The PDK used here is IHP SG13G2 with a modified .lib file: the timing, capacitance and power values were changed, while the .lef, .gds and wire RC files are unchanged. All results below are for the modified .lib, and differ from what the original PDK gives.

$ cat src/rtl/ttl_parity_shift.sv
// Datapath for one frame: data shift register, bit counter, running XOR of data bits,
// and a strobe marking the accepted parity bit of a complete frame.
module ttl_parity_shift #(
  parameter int DATA_WIDTH = 8
) (
  input  logic                  i_clk,
  input  logic                  i_rst,
  input  logic                  i_valid,
  input  logic                  i_start,
  input  logic                  i_in_shift,
  input  logic                  i_in_par,
  input  logic                  i_sin,
  output logic [DATA_WIDTH-1:0] o_data,
  output logic                  o_acc,
  output logic                  o_last,
  output logic                  o_done
);

  localparam int CW = $clog2(DATA_WIDTH + 1);

  logic [DATA_WIDTH-1:0] r_data;
  logic [CW-1:0]         r_cnt;
  logic                  r_acc;

  // START always wins: a restart discards whatever frame was in progress.
  always_ff @(posedge i_clk or posedge i_rst) begin
    if (i_rst) begin
      r_data <= '0;
      r_cnt  <= '0;
      r_acc  <= 1'b0;
    end else if (i_valid) begin
      if (i_start) begin
        r_data    <= '0;
        r_data[0] <= i_sin;
        r_cnt     <= CW'(1);
        r_acc     <= i_sin;
      end else if (i_in_shift) begin
        for (int i = 0; i < DATA_WIDTH; i++)
          if (r_cnt == CW'(i)) r_data[i] <= i_sin;
        r_cnt <= r_cnt + CW'(1);
        r_acc <= r_acc ^ i_sin;
      end else if (i_in_par) begin
        r_cnt <= '0;
        r_acc <= 1'b0;
      end
    end
  end

  assign o_data = r_data;
  assign o_acc  = r_acc;
  assign o_last = (r_cnt == CW'(DATA_WIDTH - 1));
  assign o_done = i_valid & i_in_par & ~i_start;

endmodule

$ cat config.mk
export PLATFORM = ihp-sg13g2
export DESIGN_NAME = ttl_parity_shift
export DESIGN_NICKNAME = d
export VERILOG_FILES = /design/src/rtl/ttl_parity_shift.sv
export SDC_FILE = /design/constraint.sdc
export NUM_CORES = 1
export LEC_CHECK = 0
export BUFFER_PORTS_ARGS = -buffer_cell sg13g2_buf_2
export CORE_UTILIZATION = 30
export DETAILED_ROUTE_END_ITERATION = 16
export LIB_FILES = /design/modified/sg13g2_stdcell_typ_1p20V_25C.lib
export SYNTH_ARGS = -nofsm -noshare
export SYNTH_HDL_FRONTEND = slang
export SYNTH_SLANG_ARGS = --single-unit
$ cat constraint.sdc
create_clock -name i_clk -period 0.86 [get_ports i_clk]
set_input_delay 0.086 -clock i_clk [delete_from_list [all_inputs] [get_ports i_clk]]
set_output_delay 0.086 -clock i_clk [all_outputs]
set_load 0.05 [all_outputs]
$ cat ihp-sg13g2_excerpts/config.mk
# From ihp-sg13g2/config.mk (excerpt)
# A value set with ?= is a default, which the design's own settings replace.
export DONT_USE_CELLS += \
sg13g2_lgcp_1 \
sg13g2_sighold \
sg13g2_slgcp_1 \
sg13g2_dfrbp_2
export IO_PLACER_V ?= Metal2
export IO_PLACER_H ?= Metal3
export MIN_ROUTING_LAYER    ?= Metal2
export MAX_ROUTING_LAYER    ?= Metal5
$ cat ihp-sg13g2_excerpts/tech.lef
# From ihp-sg13g2/lef/sg13g2_tech.lef (excerpt)
LAYER Metal1
  TYPE ROUTING ;
  DIRECTION HORIZONTAL ;
  PITCH 0.42 ;
  WIDTH 0.16 ;
END Metal1
LAYER Metal2
  TYPE ROUTING ;
  DIRECTION VERTICAL ;
  PITCH 0.48 ;
  WIDTH 0.20 ;
END Metal2
LAYER Metal3
  TYPE ROUTING ;
  DIRECTION HORIZONTAL ;
  PITCH 0.42 ;
  WIDTH 0.20 ;
END Metal3
LAYER Metal4
  TYPE ROUTING ;
  DIRECTION VERTICAL ;
  PITCH 0.48 ;
  WIDTH 0.20 ;
END Metal4
LAYER Metal5
  TYPE ROUTING ;
  DIRECTION HORIZONTAL ;
  PITCH 0.42 ;
  WIDTH 0.20 ;
END Metal5
# From ihp-sg13g2/lef/sg13g2_stdcell.lef (excerpt)
SITE CoreSite
  CLASS CORE ;
  SIZE 0.48 BY 3.78 ;
END CoreSite
$ cat ihp-sg13g2_excerpts/setRC.tcl
# From ihp-sg13g2/setRC.tcl (excerpt)
# kohm/um and pF/um, for estimates until the routed wires are extracted.
set_layer_rc -layer Metal2 -resistance 2.53519E-03 -capacitance 1.69121E-04
set_layer_rc -layer Metal3 -resistance 1.54329E-03 -capacitance 1.82832E-04
set_layer_rc -layer Metal4 -resistance 6.31424E-04 -capacitance 1.66454E-04
set_layer_rc -layer Metal5 -resistance 6.84051E-04 -capacitance 8.57431E-05
set_wire_rc -signal -resistance 2.07259E-03 -capacitance 1.73072E-04
set_wire_rc -clock -resistance 2.48603E-03 -capacitance 1.44812E-04
$ cat ihp-sg13g2_excerpts/modified/cells.lib
/* Modified .lib (not the original IHP SG13G2 values) */
/* An excerpt, not the whole library; the values are the modified ones that the flow read. It holds,
   for a selection of cell families, the type with the most total area after synthesis of run 1. It
   also covers part of the worst setup path after synthesis of run 1. Delay tables are given for
   some arcs of that path, cut to the rows and columns near its slews and loads. The other tables
   are samples, cut to their first index points. Everything else is left out. */
/* /design/modified/sg13g2_stdcell_typ_1p20V_25C.lib (modified) */
library (sg13g2_stdcell_typ_1p20V_25C) {
  delay_model : table_lookup;
  capacitive_load_unit (1,pf);
  leakage_power_unit : "1pW";
  time_unit : "1ns";
  voltage_unit : "1V";
  input_threshold_pct_fall : 50;
  input_threshold_pct_rise : 50;
  nom_voltage : 1.2;
  output_threshold_pct_fall : 50;
  output_threshold_pct_rise : 50;
  slew_lower_threshold_pct_fall : 20;
  slew_lower_threshold_pct_rise : 20;
  slew_upper_threshold_pct_fall : 80;
  slew_upper_threshold_pct_rise : 80;
  power_lut_template (POWER_7x7ds1) {
    variable_1 : input_transition_time;
    variable_2 : total_output_net_capacitance;
  }
  lu_table_template (TIMING_DELAY_7x7ds1) {
    variable_1 : input_net_transition;
    variable_2 : total_output_net_capacitance;
  }
  power_lut_template (passive_POWER_7x1ds1) {
    variable_1 : input_transition_time;
  }
  cell (sg13g2_a21oi_1) {
    area : 9.072;
    cell_leakage_power : 174.005;
    pin (Y) {
      direction : "output";
      function : "!((A1*A2)+B1)";
      timing () {
        related_pin : "A1";
        timing_sense : negative_unate;
        timing_type : combinational;
        cell_rise (TIMING_DELAY_7x7ds1) {
          index_1 ("0.0186, 0.0966, 0.174");
          index_2 ("0.001, 0.0234");
          values ( \
            "0.0534776, 0.203721", \
            "0.0828185, 0.240725", \
            "0.0988797, 0.271835" \
          );
        }
      }
      internal_power () {
        related_pin : "B1";
        rise_power (POWER_7x7ds1) {
          index_1 ("0.0186, 0.0966, 0.174");
          index_2 ("0.001, 0.0234, 0.039");
          values ( \
            "0.00211659, 0.00253889, 0.00249994", \
            "0.00206049, 0.00230401, 0.00234934", \
            "0.00220583, 0.00223176, 0.00228792" \
          );
        }
      }
    }
    pin (A1) {
      direction : "input";
      capacitance : 0.0029235;
      rise_capacitance : 0.00289634;
      fall_capacitance : 0.00295066;
    }
    pin (A2) {
      direction : "input";
      capacitance : 0.00295801;
      rise_capacitance : 0.00300295;
      fall_capacitance : 0.00291307;
    }
    pin (B1) {
      direction : "input";
      capacitance : 0.00279194;
      rise_capacitance : 0.00286034;
      fall_capacitance : 0.00272356;
    }
  }
  cell (sg13g2_and2_1) {
    area : 9.072;
    cell_leakage_power : 189.902;
    pin (X) {
      direction : "output";
      function : "(A*B)";
      timing () {
        related_pin : "A";
        timing_sense : positive_unate;
        timing_type : combinational;
        cell_rise (TIMING_DELAY_7x7ds1) {
          index_1 ("0.0186, 0.0966, 0.174");
          index_2 ("0.001, 0.0234");
          values ( \
            "0.0623196, 0.126977", \
            "0.092578, 0.15815", \
            "0.112434, 0.178783" \
          );
        }
      }
    }
    pin (A) {
      direction : "input";
      capacitance : 0.00211032;
      rise_capacitance : 0.00211183;
      fall_capacitance : 0.00210881;
    }
    pin (B) {
      direction : "input";
      capacitance : 0.00210498;
      rise_capacitance : 0.00214928;
      fall_capacitance : 0.00206067;
    }
  }
  cell (sg13g2_buf_2) {
    area : 9.072;
    pin (X) {
      direction : "output";
      function : "A";
      timing () {
        related_pin : "A";
        timing_sense : positive_unate;
        timing_type : combinational;
        cell_rise (TIMING_DELAY_7x7ds1) {
          index_1 ("0.0186, 0.0966");
          index_2 ("0.001, 0.0468, 0.078");
          values ( \
            "0.0588717, 0.132512, 0.178465", \
            "0.0981838, 0.172959, 0.218862" \
          );
        }
      }
    }
    pin (A) {
      direction : "input";
      capacitance : 0.00306453;
      rise_capacitance : 0.00311571;
      fall_capacitance : 0.00301336;
    }
  }
  cell (sg13g2_buf_8) {
    area : 23.5872;
    cell_leakage_power : 1967.24;
    pin (X) {
      direction : "output";
      function : "A";
    }
    pin (A) {
      direction : "input";
      capacitance : 0.010022;
      rise_capacitance : 0.0101894;
      fall_capacitance : 0.00985458;
    }
  }
  cell (sg13g2_dfrbpq_1) {
    area : 48.9888;
    cell_leakage_power : 1194.61;
    pin (Q) {
      direction : "output";
      function : "IQ";
      timing () {
        related_pin : "CLK";
        timing_sense : non_unate;
        timing_type : rising_edge;
        cell_rise (TIMING_DELAY_7x7ds1) {
          index_1 ("0.0186, 0.0966, 0.174");
          index_2 ("0.001, 0.0234");
          values ( \
            "0.226652, 0.321256", \
            "0.28113, 0.376568", \
            "0.31835, 0.413612" \
          );
        }
      }
    }
    pin (CLK) {
      direction : "input";
      capacitance : 0.00285277;
      rise_capacitance : 0.00305843;
      fall_capacitance : 0.00261283;
      internal_power () {
        rise_power (passive_POWER_7x1ds1) {
          index_1 ("0.0186, 0.0966");
          values ( \
            "0.00740136, 0.00714254" \
          );
        }
      }
    }
    pin (D) {
      direction : "input";
      capacitance : 0.00146221;
      rise_capacitance : 0.00145182;
      fall_capacitance : 0.00147261;
    }
    pin (RESET_B) {
      direction : "input";
      capacitance : 0.00523926;
      rise_capacitance : 0.00524949;
      fall_capacitance : 0.00523073;
    }
    ff (IQ,IQN) {
      clear : "RESET_B'";
      clocked_on : "CLK";
      next_state : "D";
    }
  }
  cell (sg13g2_inv_1) {
    area : 5.4432;
    cell_leakage_power : 177.669;
    pin (Y) {
      direction : "output";
      function : "!(A)";
      timing () {
        related_pin : "A";
        timing_sense : negative_unate;
        timing_type : combinational;
        cell_rise (TIMING_DELAY_7x7ds1) {
          index_1 ("0.0186, 0.0966");
          index_2 ("0.039, 0.0648");
          values ( \
            "0.157609, 0.245403", \
            "0.211981, 0.30006" \
          );
        }
      }
    }
    pin (A) {
      direction : "input";
      capacitance : 0.00301082;
      rise_capacitance : 0.00306516;
      fall_capacitance : 0.0029565;
    }
  }
  cell (sg13g2_mux2_1) {
    area : 18.144;
    cell_leakage_power : 576.433;
    pin (X) {
      direction : "output";
      function : "(!S*A0)+(S*A1)";
      timing () {
        related_pin : "A0";
        timing_sense : positive_unate;
        timing_type : combinational;
        cell_rise (TIMING_DELAY_7x7ds1) {
          index_1 ("0.0186, 0.0966, 0.174");
          index_2 ("0.001, 0.0234");
          values ( \
            "0.0738744, 0.139909", \
            "0.107082, 0.173428", \
            "0.12968, 0.196861" \
          );
        }
      }
    }
    pin (A0) {
      direction : "input";
      capacitance : 0.00330885;
      rise_capacitance : 0.00335938;
      fall_capacitance : 0.00325832;
    }
    pin (A1) {
      direction : "input";
      capacitance : 0.00343269;
      rise_capacitance : 0.00348301;
      fall_capacitance : 0.00338236;
    }
    pin (S) {
      direction : "input";
      capacitance : 0.00600987;
      rise_capacitance : 0.00606494;
      fall_capacitance : 0.0059548;
    }
  }
  cell (sg13g2_nand2_1) {
    area : 7.2576;
    cell_leakage_power : 205.551;
    pin (Y) {
      direction : "output";
      function : "!(A*B)";
    }
    pin (A) {
      direction : "input";
      capacitance : 0.00265506;
      rise_capacitance : 0.00269343;
      fall_capacitance : 0.00261668;
    }
    pin (B) {
      direction : "input";
      capacitance : 0.00273987;
      rise_capacitance : 0.00284835;
      fall_capacitance : 0.00263138;
    }
  }
  cell (sg13g2_nand3_1) {
    area : 9.072;
    pin (Y) {
      direction : "output";
      function : "!(A*B*C)";
      timing () {
        related_pin : "A";
        timing_sense : negative_unate;
        timing_type : combinational;
        cell_rise (TIMING_DELAY_7x7ds1) {
          index_1 ("0.0186, 0.0966");
          index_2 ("0.001, 0.0234");
          values ( \
            "0.0222882, 0.0777669", \
            "0.042886, 0.11516" \
          );
        }
      }
    }
    pin (A) {
      direction : "input";
      capacitance : 0.00264939;
      rise_capacitance : 0.00268248;
      fall_capacitance : 0.0026163;
    }
    pin (B) {
      direction : "input";
      capacitance : 0.00276873;
      rise_capacitance : 0.00286572;
      fall_capacitance : 0.00267174;
    }
    pin (C) {
      direction : "input";
      capacitance : 0.00274084;
      rise_capacitance : 0.00285223;
      fall_capacitance : 0.00262944;
    }
  }
  cell (sg13g2_nor2b_1) {
    area : 9.072;
    cell_leakage_power : 336.066;
    pin (Y) {
      direction : "output";
      function : "!(A+!B_N)";
      timing () {
        related_pin : "A";
        timing_sense : negative_unate;
        timing_type : combinational;
        cell_rise (TIMING_DELAY_7x7ds1) {
          index_1 ("0.0186, 0.0966, 0.174");
          index_2 ("0.001, 0.0234, 0.039");
          values ( \
            "0.0300237, 0.142875, 0.219518", \
            "0.049516, 0.172856, 0.249597", \
            "0.0600239, 0.201282, 0.279233" \
          );
        }
      }
    }
    pin (A) {
      direction : "input";
      capacitance : 0.00245572;
      rise_capacitance : 0.0025178;
      fall_capacitance : 0.00239365;
    }
    pin (B_N) {
      direction : "input";
      capacitance : 0.00190338;
      rise_capacitance : 0.00192875;
      fall_capacitance : 0.00187802;
    }
  }
  cell (sg13g2_o21ai_1) {
    area : 9.072;
    cell_leakage_power : 319.133;
    pin (Y) {
      direction : "output";
      function : "!((A1+A2)*B1)";
      timing () {
        related_pin : "A1";
        timing_sense : negative_unate;
        timing_type : combinational;
        cell_rise (TIMING_DELAY_7x7ds1) {
          index_1 ("0.0186, 0.0966");
          index_2 ("0.001, 0.0234");
          values ( \
            "0.0828835, 0.277297", \
            "0.118232, 0.31748" \
          );
        }
      }
      internal_power () {
        related_pin : "B1";
        rise_power (POWER_7x7ds1) {
          index_1 ("0.0186, 0.0966, 0.174");
          index_2 ("0.001, 0.0234");
          values ( \
            "0.00163983, 0.00213711", \
            "0.00149133, 0.00190857", \
            "0.0016349, 0.0017685" \
          );
        }
      }
    }
    pin (A1) {
      direction : "input";
      capacitance : 0.00320297;
      rise_capacitance : 0.00329097;
      fall_capacitance : 0.00311497;
    }
    pin (A2) {
      direction : "input";
      capacitance : 0.00317357;
      rise_capacitance : 0.00335116;
      fall_capacitance : 0.00299598;
    }
    pin (B1) {
      direction : "input";
      capacitance : 0.00304915;
      rise_capacitance : 0.00313464;
      fall_capacitance : 0.00296366;
    }
  }
}
# results with the modified .lib
### Word level (Yosys, flattened, before mapping)

Cells that the tools add are included.

* flip-flop bits (word level): 13
* bits of input ports: 7
* output and inout bits: 11
* word-level logic and storage cells: 58

* add/subtract/negate cells: 1
* eq/ne operators: 7
* muxes and demuxes: 16
* bitwise logic cells: 4
* reductions and logical operators: 20

Operator list (number)
* 3-bit AND reduction: 8
* 2-bit nonzero test: 9
* 4-bit by 3-bit equality test with 1-bit output, second input constant: 4
* 8-bit two-way mux: 2
* 4-bit two-way mux: 3
* 1-bit two-way mux: 11
* 4-bit by 2-bit equality test with 1-bit output, second input constant: 2
* 4-bit by 1-bit adder with 4-bit output, second input constant: 1
* 4-bit by 1-bit equality test with 1-bit output, second input constant: 1
* 4-bit zero test: 1
* 3-bit nonzero test: 1
* 1-bit bitwise AND: 2
* 2-bit AND reduction: 1
* 1-bit inverter: 1
* 1-bit bitwise XOR: 1

### Longest topological paths before layout

Gate-level depths: netlist of run 1.

* depth after elaboration: 4
* depth in mapped cells: 6
* gate-level depth less buffers: 5

### Least setup slack after synthesis of run 1

No wires, ideal clock.

* path kind: flip-flop to flip-flop
* from: register r_cnt[0]
* to: register r_cnt[3]
* setup time: 171 ps
* arrival: 926 ps
* data required time: 689 ps
* slack: -237 ps
* stages on the path, launching flop included: 7
* buffers on the path: 1
* period minus slack after synthesis: 1097 ps
* cells stage by stage: dfrbpq_1 and2_1 buf_2 nand2_1 inv_1 nand3_1 nand3_1

* longest elaborated chain between the ends: 3

RTL lines
* start: declaration: RTL line 22 `logic [CW-1:0] r_cnt;`
* start signal: assignment: RTL line 40 `r_cnt <= r_cnt + CW'(1);`
* 4-bit by 1-bit adder with 4-bit output: RTL line 40
* 4-bit two-way mux: RTL line 37 `end else if (i_in_shift) begin`
* 4-bit two-way mux: RTL line 32 `if (i_start) begin`

Every way passes these cells.
A chain may end at the register's enable or synchronous reset.

### Worst setup path in the final report of run 1

* from: register r_cnt[0]
* to: register r_data[1] (netlist: o_data[1])

* longest elaborated chain between the ends: 3

RTL lines
* 4-bit by 1-bit equality test with 1-bit output: RTL line 39 `if (r_cnt == CW'(i)) r_data[i] <= i_sin;`
* 2-bit nonzero test (no line)
* 3-bit AND reduction (no line)
* end signal: indexed assignment: RTL line 39
* end: declaration: RTL line 21 `logic [DATA_WIDTH-1:0] r_data;`

Every way passes these cells.

### The excerpt's cells in the synthesized netlist of run 1

Cells by type
* dfrbpq_1: number 13, area of all instances 636.9 µm²
* o21ai_1: number 18, area of all instances 163.3 µm²
* a21oi_1: number 9, area of all instances 81.6 µm²
* nand2_1: number 11, area of all instances 79.8 µm²
* nand3_1: number 5, area of all instances 45.4 µm²
* mux2_1: number 2, area of all instances 36.3 µm²
* nor2b_1: number 4, area of all instances 36.3 µm²
* buf_8: number 1, area of all instances 23.6 µm²
* buf_2: number 2, area of all instances 18.1 µm²
* inv_1: number 3, area of all instances 16.3 µm²
* and2_1: number 1, area of all instances 9.1 µm²
* types not in the excerpt (10): number 18, area of all instances 179.6 µm²
* total: number 87, area of all instances 1326.3 µm²

### Cell delays on the worst setup path before layout of run 1

No wires, ideal clock.

* path kind: flip-flop to flip-flop
* clock arrival at the launching flip-flop: 0.0000 ns

Arcs
* dfrbpq_1: timing arc CLK->Q, edges rise->rise, input slew 0.0000 ns, fanout 9, output load 0.0220 pF, cell delay 0.3021 ns, output arrival 0.3021 ns
* and2_1: timing arc A->X, edges rise->rise, input slew 0.1416 ns, fanout 1, output load 0.0031 pF, cell delay 0.1104 ns, output arrival 0.4124 ns
* buf_2: timing arc A->X, edges rise->rise, input slew 0.0293 ns, fanout 5, output load 0.0174 pF, cell delay 0.0907 ns, output arrival 0.5031 ns
* nand2_1: timing arc A->Y, edges rise->fall, input slew 0.0495 ns, fanout 2, output load 0.0061 pF, cell delay 0.0541 ns, output arrival 0.5572 ns
* inv_1: timing arc A->Y, edges fall->rise, input slew 0.0467 ns, fanout 2, output load 0.0528 pF, cell delay 0.2244 ns, output arrival 0.7816 ns
* nand3_1: timing arc C->Y, edges rise->fall, input slew 0.2707 ns, fanout 1, output load 0.0026 pF, cell delay 0.1098 ns, output arrival 0.8914 ns
* nand3_1: timing arc A->Y, edges fall->rise, input slew 0.0604 ns, fanout 1, output load 0.0014 pF, cell delay 0.0346 ns, output arrival 0.9261 ns

* arrival: 0.9261 ns
* data required time: 0.6894 ns
* slack: -0.2367 ns

# results with the modified .lib
==> flow_summary.json, run 1 <==
{
  "gp_congestion": 0.472,
  "gr-total-overflow": 0,
  "syn_nets": 94,
  "max_cap_violations": 0,
  "die_w_um": 101,
  "combPwrFrac_pct": 26.2,
  "grt_max_degree": 9,
  "vias_per_cell": 5.66,
  "drc": 0,
  "ctsLongestPathBuffers": 2,
  "path_max_fanout": 5,
  "min_period_ns": 0.983,
  "areaGrowthSynthToFinish_pct": 33.0,
  "die_y_um": 101,
  "cp-end-kind": "flip-flop",
  "drv_slew": 0,
  "rows": 17,
  "clock_latency_ns": 0.18,
  "skew_ns": 0.00388,
  "fin_crit_sh_pct": 114,
  "hp-class": "in2reg",
  "cp.required_ns": 0.88,
  "tightest_slew_ns": 0.170,
  "synth_area_mm2": 0.00133,
  "ir_worst_vdd_v": 0.00280,
  "synthCells": 87,
  "vias": 725,
  "setup_viol": 12,
  "p_int_uw": 752,
  "yosysSeqAreaShare_pct": 48.0,
  "routed_wirelength_mm": 2.81,
  "powerDensity_mw_per_mm2": 604,
  "num_tap_cells": 0,
  "tns_ns": -1.08,
  "core_mm2": 0.00423,
  "drv_fanout": 0,
  "max_freq_mhz": 1020,
  "drt_iter0_markers": 88,
  "leakagePower_nw": 267,
  "path_class": "reg2reg",
  "p_switching_uw": 313,
  "firstDrtPassIters": 4,
  "pre_cts_ws_ns": -0.0656,
  "wl_per_cell_um": 22.0,
  "p_sw_share_pct": 29.4,
  "cts_tree": "built",
  "p_total_mw": 1.07,
  "nets": 136,
  "antenna_found_initial": 0,
  "htreeDepth": 1,
  "arrival_ns": 1.01,
  "slew_headroom_pct": 93.2,
  "startpoint_type": "flip-flop",
  "antennaDiodeCount": 0,
  "die-area_mm2": 0.0103,
  "violations": "negative setup slack",
  "port_buffers": 17,
  "setup_slack_ns": -0.123,
  "final_cells": 128,
  "clkTransAtPathRegs_ns": 0.08,
  "detailedPlacementHpwl_mm": 2.10,
  "initial_core_util_pct": 31.4,
  "root_buffer": "buf_2",
  "grt_usage_pct": 3.96,
  "cts_sinks": 13,
  "drive_gt1_share_pct": 39.8,
  "placed_cells": 117,
  "status": "complete, but fails checks",
  "numCtsBuffers": 3,
  "ys.flop_type": "dfrbpq_1",
  "seqPwrFrac_pct": 56.1,
  "syn_area_per_cell_um2": 15.2,
  "io_pins": 18,
  "ys.warnings.count": 1,
  "grt_pass1_vias": 764,
  "rsz0062_at_grt": "yes",
  "hold_viol": 0,
  "detail-route-antenna-nets": 0,
  "netlist-cell-type-count": 21,
  "ys_ff_latch": 13,
  "grt_pass1_wl_mm": 4.62,
  "clockPowerShare_pct": 17.7
}
## stage by stage
stage	area [um^2]	hold WS [ns]	util [%]
2_1_floorplan	1340	0.196	-
3_3_place_gp	1570	0.316	37.3
3_5_place_dp	1570	0.326	37.3
4_1_cts	1710	0.112	40.6
5_1_grt	1760	0.135	41.7
6_report	1760	0.133	41.7
## cell usage after synthesis (2+ instances only)
cell type  number  area, um^2
a22oi_1         2        21.7
nand2_1        11        79.8
nor2b_1         4        36.3
dfrbpq_1       13         637
inv_1           3        16.3
nand2b_1        5        45.4
buf_2           2        18.1
o21ai_1        18         163
nand3_1         5        45.4
a21oi_1         9        81.6
nor2b_2         2        25.4
nor2_1          3        21.8
mux2_1          2        36.3
## placed cells by master (no fill, tap or decap), types with 3 or more instances in the layout
cell	n
buf_8	3
buf_2	27
dfrbpq_2	5
inv_1	3
nand2b_1	5
a21oi_1	3
buf_1	14
nand3_1	5
nor2b_2	4
a21oi_2	6
nand2_1	10
dfrbpq_1	8
o21ai_1	18
## registers in the layout (all words and copies together), names as in the netlist
signal / cells
o_data: 8
r_cnt: 4
o_acc: 1
## worst max-delay path: stages (launching register included)
cell and delay (ns):
dfrbpq_2 0.32, buf_8 0.09, nor2b_2 0.11, a21oi_1 0.09, o21ai_1 0.13, o21ai_1 0.08
## path summary, 6_finish.rpt
| path | from | cells after the start | slack, ns | endpoint |
|---|---|---|---|---|
| max | r_cnt[0] | 5 | -0.12 | o_data[1] |
| min | i_sin | 3 | 0.13 | o_acc |
| max reg2reg | r_cnt[0] | 5 | -0.12 | o_data[1] |
| min reg2reg | o_data[0] | 1 | 0.43 | o_data[0] |
| max in group asynchronous | i_rst | 3 | 0.44 | o_acc |
| min in group asynchronous | i_rst | 3 | 0.34 | o_data[2] |
## layout make-up
cell class	instances	area (um^2)
fill	274	2460
multi-input combinational	67	673
sequential	13	646
timing repair buffer	41	390
clock buffer	3	27.2
inverter	3	21.8
clock inverter	1	5.44
## cell families (layout without fill, tap and decap cells)
family          count (synthesis)  after routing  synth area share, %
flops                          13             13                 48.0
mux                             2              2                 2.74
simple gates                   36             36                 24.2
buf+inv                         7             48                 4.93
compound gates                 29             29                 20.1
## power by group through the flow
stage / combinational, mW / clock, mW / sequential [mW]
finish: 0.279 / 0.188 / 0.598
global route: 0.306 / 0.220 / 0.600
CTS: 0.258 / 0.198 / 0.596
detailed placement: 0.221 / 0 / 0.612
global placement: 0.219 / 0 / 0.611
floorplan: 0.100 / 0 / 0.655
## per-layer routing
metal	vias up	GRT usage [%]	routed length, um
Metal4	0	0	85
Metal1	391	-	-
Metal2	315	10.1	1510
Metal5	-	0	0
Metal3	19	6.26	1220
## timing repair
action / in CTS / in global routing
pin swaps: 10 / 8
setup buffers: 5 / 3
gates resized for setup: 13 / 7
endpoints found under the setup margin: 12 / 13
hold buffers: 0 / 0
(Power assumes the default switching activity.)
==> run 2, diff against run 1 <==
--- a/config.mk
+++ b/config.mk
@@ -6,9 +6,12 @@
 export NUM_CORES = 1
 export LEC_CHECK = 0
 export BUFFER_PORTS_ARGS = -buffer_cell sg13g2_buf_2
+export CELL_PAD_IN_SITES_DETAIL_PLACEMENT = 1
+export CELL_PAD_IN_SITES_GLOBAL_PLACEMENT = 2
 export CORE_UTILIZATION = 30
 export DETAILED_ROUTE_END_ITERATION = 16
 export LIB_FILES = /design/modified/sg13g2_stdcell_typ_1p20V_25C.lib
+export PLACE_DENSITY_LB_ADDON = 0.1
 export SYNTH_ARGS = -nofsm -noshare
 export SYNTH_HDL_FRONTEND = slang
 export SYNTH_SLANG_ARGS = --single-unit
# results with the modified .lib
==> run 2 against run 1 <==
  * The flow still finishes with violations (negative setup slack)
  * Maximum frequency fell by 1.2%
  * Register-to-register slack hardly changed
  * Largest power group unchanged
  * Critical path depth shrank 2
  * Clock power rose by 7%
  * Hold slack got worse by 0.027 ns
  * Routed wire length up 4.9%
  * Combinational power decreased by 1%
  * Total power grew 0.67%
  * Count of clock-buffer cells in the layout stayed put
==> flow_summary.json, run 2 (synthesized netlist as in run 1, its figures left out) <==
{
  "status": "complete, but fails checks",
  "violations": "negative setup slack",
  "clock_latency_ns": 0.19,
  "cts_tree": "built",
  "mostFrequentLayoutCells": "buf_2 (25), o21ai_1 (18), buf_1 (16)",
  "final_util_pct": 41.8,
  "critical_path.top_delay_family": "simple AND/OR/NAND/NOR gates",
  "grt_pass1_wl_mm": 4.99,
  "initial_core_util_pct": 31.4,
  "p_int_uw": 750,
  "pre_cts_ws_ns": -0.0880,
  "slew_headroom_pct": 93.3,
  "arrival_ns": 0.99,
  "path_class": "reg2reg",
  "antennaDiodeCount": 0,
  "drt_iter0_markers": 49,
  "skew_ns": 0.000933,
  "die_y_um": 101,
  "ir_worst_vdd_v": 0.00381,
  "root_buffer": "buf_2",
  "crit_start": "r_cnt[2]",
  "areaGrowthSynthToFinish_pct": 33.1,
  "fin_hold_ws_ns": 0.106,
  "cp-end-kind": "flip-flop",
  "clockPowerShare_pct": 18.8,
  "slowest_delay_ns": 0.30,
  "die_w_um": 101,
  "cts_sinks": 13,
  "port_buffers": 17,
  "detailedPlacementHpwl_mm": 2.31,
  "path_cells": "nor2b_2 > nand4_1 > o21ai_1",
  "combPwrFrac_pct": 25.6,
  "largest_reg_flops": 8,
  "leakagePower_nw": 247,
  "tightest_slew_ns": 0.167,
  "routed_wirelength_mm": 2.95,
  "die-area_mm2": 0.0103,
  "worst_path_max_delay_cell": "dfrbpq_2",
  "max_cap_violations": 0,
  "gr-total-overflow": 0,
  "ctsLongestPathBuffers": 2,
  "firstDrtPassIters": 4,
  "grt_usage_pct": 4.27,
  "wl_per_cell_um": 22.9,
  "grt_pass1_vias": 810,
  "rsz0062_at_grt": "yes",
  "path_max_fanout": 7,
  "numCtsBuffers": 3,
  "powerDensity_mw_per_mm2": 608,
  "p_total_mw": 1.07,
  "hp-class": "in2reg",
  "hold_start": "i_sin",
  "max_freq_mhz": 1010,
  "num_tap_cells": 0,
  "detail-route-antenna-nets": 0,
  "rows": 17,
  "nets": 137,
  "hold_viol": 0,
  "setup_viol": 12,
  "gp_congestion": 0.469,
  "setup_slack_ns": -0.135,
  "core_mm2": 0.00423,
  "seqPwrFrac_pct": 55.6,
  "io_pins": 18,
  "min_period_ns": 0.995,
  "r2r_start": "r_cnt[2]",
  "startpoint_type": "flip-flop",
  "drv_slew": 0,
  "vias_per_cell": 5.40,
  "cp.required_ns": 0.85,
  "design_area_mm2": 0.00177,
  "cp_num_buf_inv": 0,
  "p_sw_share_pct": 30.1,
  "clkTransAtPathRegs_ns": 0.09,
  "fin_crit_sh_pct": 116,
  "htreeDepth": 1,
  "place_area_mm2": 0.00158,
  "vias": 697,
  "layout_commonest_cell": "buf_2",
  "drive_gt1_share_pct": 37.2,
  "grt_max_degree": 9,
  "p_switching_uw": 323,
  "drv_fanout": 0,
  "antenna_found_initial": 0,
  "drc": 0
}
==> run 2: cell types whose count changed in the layout (fill, tap and decap cells not counted), sizes merged <==
cell  previous run  this run
buf             44        45
==> run 2: worst paths after layout <==
kind	to	slack (ns)	cells past startpoint
min	o_acc	0.11	3
max	o_data[6]	-0.13	3
min in group asynchronous	r_cnt[1]	0.18	2
min reg2reg	o_data[0]	0.44	1
max reg2reg	o_data[6]	-0.13	3
max in group asynchronous	o_data[7]	0.45	3
==> run 2: metrics by stage <==
| stage | instances | TNS (ns) |
|---|---|---|
| after floorplan | 87 | -0.172 |
| after global placement | 117 | -0.468 |
| after detailed placement | 117 | -0.592 |
| after CTS | 127 | -1.05 |
| after global routing | 129 | -1.94 |
| final | 129 | -1.09 |
==> run 2: per-layer routing <==
metal | global-route usage, % | routed length, um | share of wire, %
Metal5 | 0 | 0 | 0
Metal4 | 0 | 24 | 0.81
Metal3 | 6.37 | 1230 | 42
Metal2 | 11.4 | 1690 | 57
==> run 2: power groups by stage <==
stage / sequential (mW) / combinational (mW) / clock [mW]
after global placement: 0.611 / 0.225 / 0
after global routing: 0.598 / 0.306 / 0.234
after detailed placement: 0.612 / 0.227 / 0
after CTS: 0.596 / 0.260 / 0.208
final: 0.596 / 0.275 / 0.202
after floorplan: 0.655 / 0.100 / 0
==> run 2: final cells by class <==
| type | count | area [um^2] |
|---|---|---|
| fillers | 317 | 2460 |
| multi-input cells | 67 | 666 |
| flip-flops and latches | 13 | 644 |
| repair buffers | 42 | 401 |
| clock buffers | 3 | 27.2 |
| inverters | 3 | 21.8 |
| clock inverters | 1 | 5.44 |
==> run 2: worst min-delay path, stage by stage <==
cell,delay [ns]
buf_2,0.09
nand3_1,0.05
nand2_1,0.04
==> run 2: repair_timing <==
| item | in CTS | in global routing |
|---|---|---|
| setup buffers | 6 | 3 |
| pin swaps | 5 | 5 |
| endpoints found under the setup margin | 12 | 13 |
| hold buffers | 0 | 0 |
| gates resized for setup | 11 | 7 |
==> run 3, diff against run 2 <==
--- a/config.mk
+++ b/config.mk
@@ -8,6 +8,7 @@
 export BUFFER_PORTS_ARGS = -buffer_cell sg13g2_buf_2
 export CELL_PAD_IN_SITES_DETAIL_PLACEMENT = 1
 export CELL_PAD_IN_SITES_GLOBAL_PLACEMENT = 2
+export CORE_MARGIN = 18
 export CORE_UTILIZATION = 30
 export DETAILED_ROUTE_END_ITERATION = 16
 export LIB_FILES = /design/modified/sg13g2_stdcell_typ_1p20V_25C.lib
# results with the modified .lib
==> run 3 against run 2 <==
  * The run still ends with negative setup slack unresolved
  * Sequential share of layout area is 0.52 points lower
  * Routed wire length is 9.5% higher
  * Worst setup slack worse by 0.049 ns
  * Non-clock buffer count is 4 higher
==> flow_summary.json, run 3 (synthesized netlist as in run 1, its figures left out) <==
{
  "placed_cells": 117,
  "cp_common_cell": "o21ai_1",
  "cp-end-kind": "flip-flop",
  "setup_viol": 12,
  "largest_reg_flops": 8,
  "fillCellCount": 312,
  "drv_fanout": 0,
  "crit_end": "o_data[4]",
  "place_area_mm2": 0.00157,
  "fin_crit_sh_pct": 121,
  "initial_core_util_pct": 31.2,
  "detail-route-antenna-nets": 0,
  "drc": 0,
  "vias": 764,
  "clock_latency_ns": 0.19,
  "leakagePower_nw": 251,
  "worst_r2r_endpoint": "o_data[4]",
  "skew_ns": 0.00511,
  "grt_pass1_vias": 799,
  "ctsLongestPathBuffers": 2,
  "grt_max_degree": 9,
  "tightest_slew_ns": 0.165,
  "wl_per_cell_um": 24.3,
  "violations": "negative setup slack",
  "grt_usage_pct": 4.42,
  "startpoint_type": "flip-flop",
  "nets": 141,
  "cts_tree": "built",
  "slew_headroom_pct": 93.4,
  "design_area_mm2": 0.00179,
  "rows": 17,
  "powerDensity_mw_per_mm2": 604,
  "layout_commonest_cell": "buf_2",
  "r2r_start": "r_cnt[0]",
  "vias_per_cell": 5.74,
  "drive_gt1_share_pct": 35.3,
  "rsz0062_at_grt": "yes",
  "tns_ns": -1.57,
  "path_class": "reg2reg",
  "routed_wirelength_mm": 3.23,
  "max_cap_violations": 0,
  "firstDrtPassIters": 4,
  "core_mm2": 0.00426,
  "hp-class": "in2reg",
  "min_period_ns": 1.04,
  "detailedPlacementHpwl_mm": 2.34,
  "cts_hold_buf": 0,
  "final_cells": 133,
  "htreeDepth": 1,
  "antenna_found_initial": 0,
  "antennaDiodeCount": 0,
  "cp.required_ns": 0.89,
  "numCtsBuffers": 3,
  "worst_path_max_delay_cell": "dfrbpq_2",
  "status": "complete, but fails checks",
  "slowest_delay_ns": 0.33,
  "drv_slew": 0,
  "path_cells": "buf_8 > nor2_1 > a21oi_1 > o21ai_1 > o21ai_1",
  "setup_slack_ns": -0.184,
  "hold_viol": 0,
  "die_w_um": 102,
  "clkTransAtPathRegs_ns": 0.09,
  "ff2ff_setup_slack_ns": -0.18,
  "max_freq_mhz": 958,
  "num_tap_cells": 0,
  "root_buffer": "buf_2",
  "die-area_mm2": 0.0105,
  "areaGrowthSynthToFinish_pct": 35.0,
  "cts_sinks": 13,
  "arrival_ns": 1.07,
  "gp_congestion": 0.469,
  "mostFrequentLayoutCells": "buf_2 (25), buf_1 (21), o21ai_1 (18)",
  "die_y_um": 102,
  "ir_worst_vdd_v": 0.00191,
  "io_pins": 18,
  "drt_iter0_markers": 57,
  "grt_pass1_wl_mm": 5.11,
  "crit_start": "r_cnt[0]",
  "port_buffers": 17,
  "path_max_fanout": 4,
  "gr-total-overflow": 0,
  "r2r_cells": 5
}
## run 3: cell count changes in the layout (fill, tap and decap cells not counted)
cell,change
nor2_2,-2
nor2_1,+2
buf_4,-1
a21oi_1,-2
buf_1,+5
a21oi_2,+2
## run 3: critical path: cells and delay by family (launching register included)
kind	cells	cell delay (ns)
flip-flops	1	0.33
AND/OR/NAND/NOR	1	0.10
buffers and inverters	1	0.10
AO/OA/AOI/OAI	3	0.36
## run 3: how the worst min path moves through the flow
| stage | start | depth (start not counted) | to | slack (ns) |
|---|---|---|---|---|
| after global routing | i_valid | 3 | r_cnt[3] | 0.12 |
| after global placement | i_sin | 3 | o_acc | 0.32 |
| after CTS | i_sin | 3 | o_acc | 0.10 |
| after floorplan | i_sin | 2 | o_acc | 0.20 |
| final | i_sin | 3 | o_acc | 0.12 |
| after detailed placement | i_sin | 3 | o_acc | 0.33 |
## run 3: power by group
part	switching, mW	total [mW]	internal, mW
combinational	0.175	0.281	0.106
clock	0.139	0.203	0.0639
sequential	0.0192	0.597	0.578
## run 3: repair_timing
| action | CTS | global route |
|---|---|---|
| endpoints found under the setup margin | 12 | 14 |
| gates resized for setup | 14 | 4 |
| pin swaps | 9 | 10 |
| endpoints found under the hold margin | 0 | 0 |
| setup buffers | 6 | 7 |
## run 3: metal layers
metal / GRT usage (%) / wire length, um / share of wire, %
Metal3: 6.00 / 1340 / 42
Metal2: 12.6 / 1800 / 56
Metal5: 0 / 0 / 0
Metal4: 0.0466 / 83 / 2.6
## run 3: cell type report
cell class	count	area, um^2	share of cell area [%]
repair buffers	46	423	23.6
clock inverters	1	5.44	0.304
clock buffers	3	27.2	1.52
inverters	3	21.8	1.22
multi-input cells	67	670	37.4
flip-flops and latches	13	644	36.0
## run 3: per-stage QoR
step | worst slack, ns | power, mW | util (%) | hold WS [ns]
after floorplan | -0.0674 | 0.755 | - | 0.196
after global placement | -0.0754 | 0.835 | 37.0 | 0.316
after detailed placement | -0.0894 | 0.840 | 37.0 | 0.331
after CTS | -0.119 | 1.06 | 40.2 | 0.101
after global routing | -0.223 | 1.14 | 42.1 | 0.121
final | -0.184 | 1.08 | 42.1 | 0.118
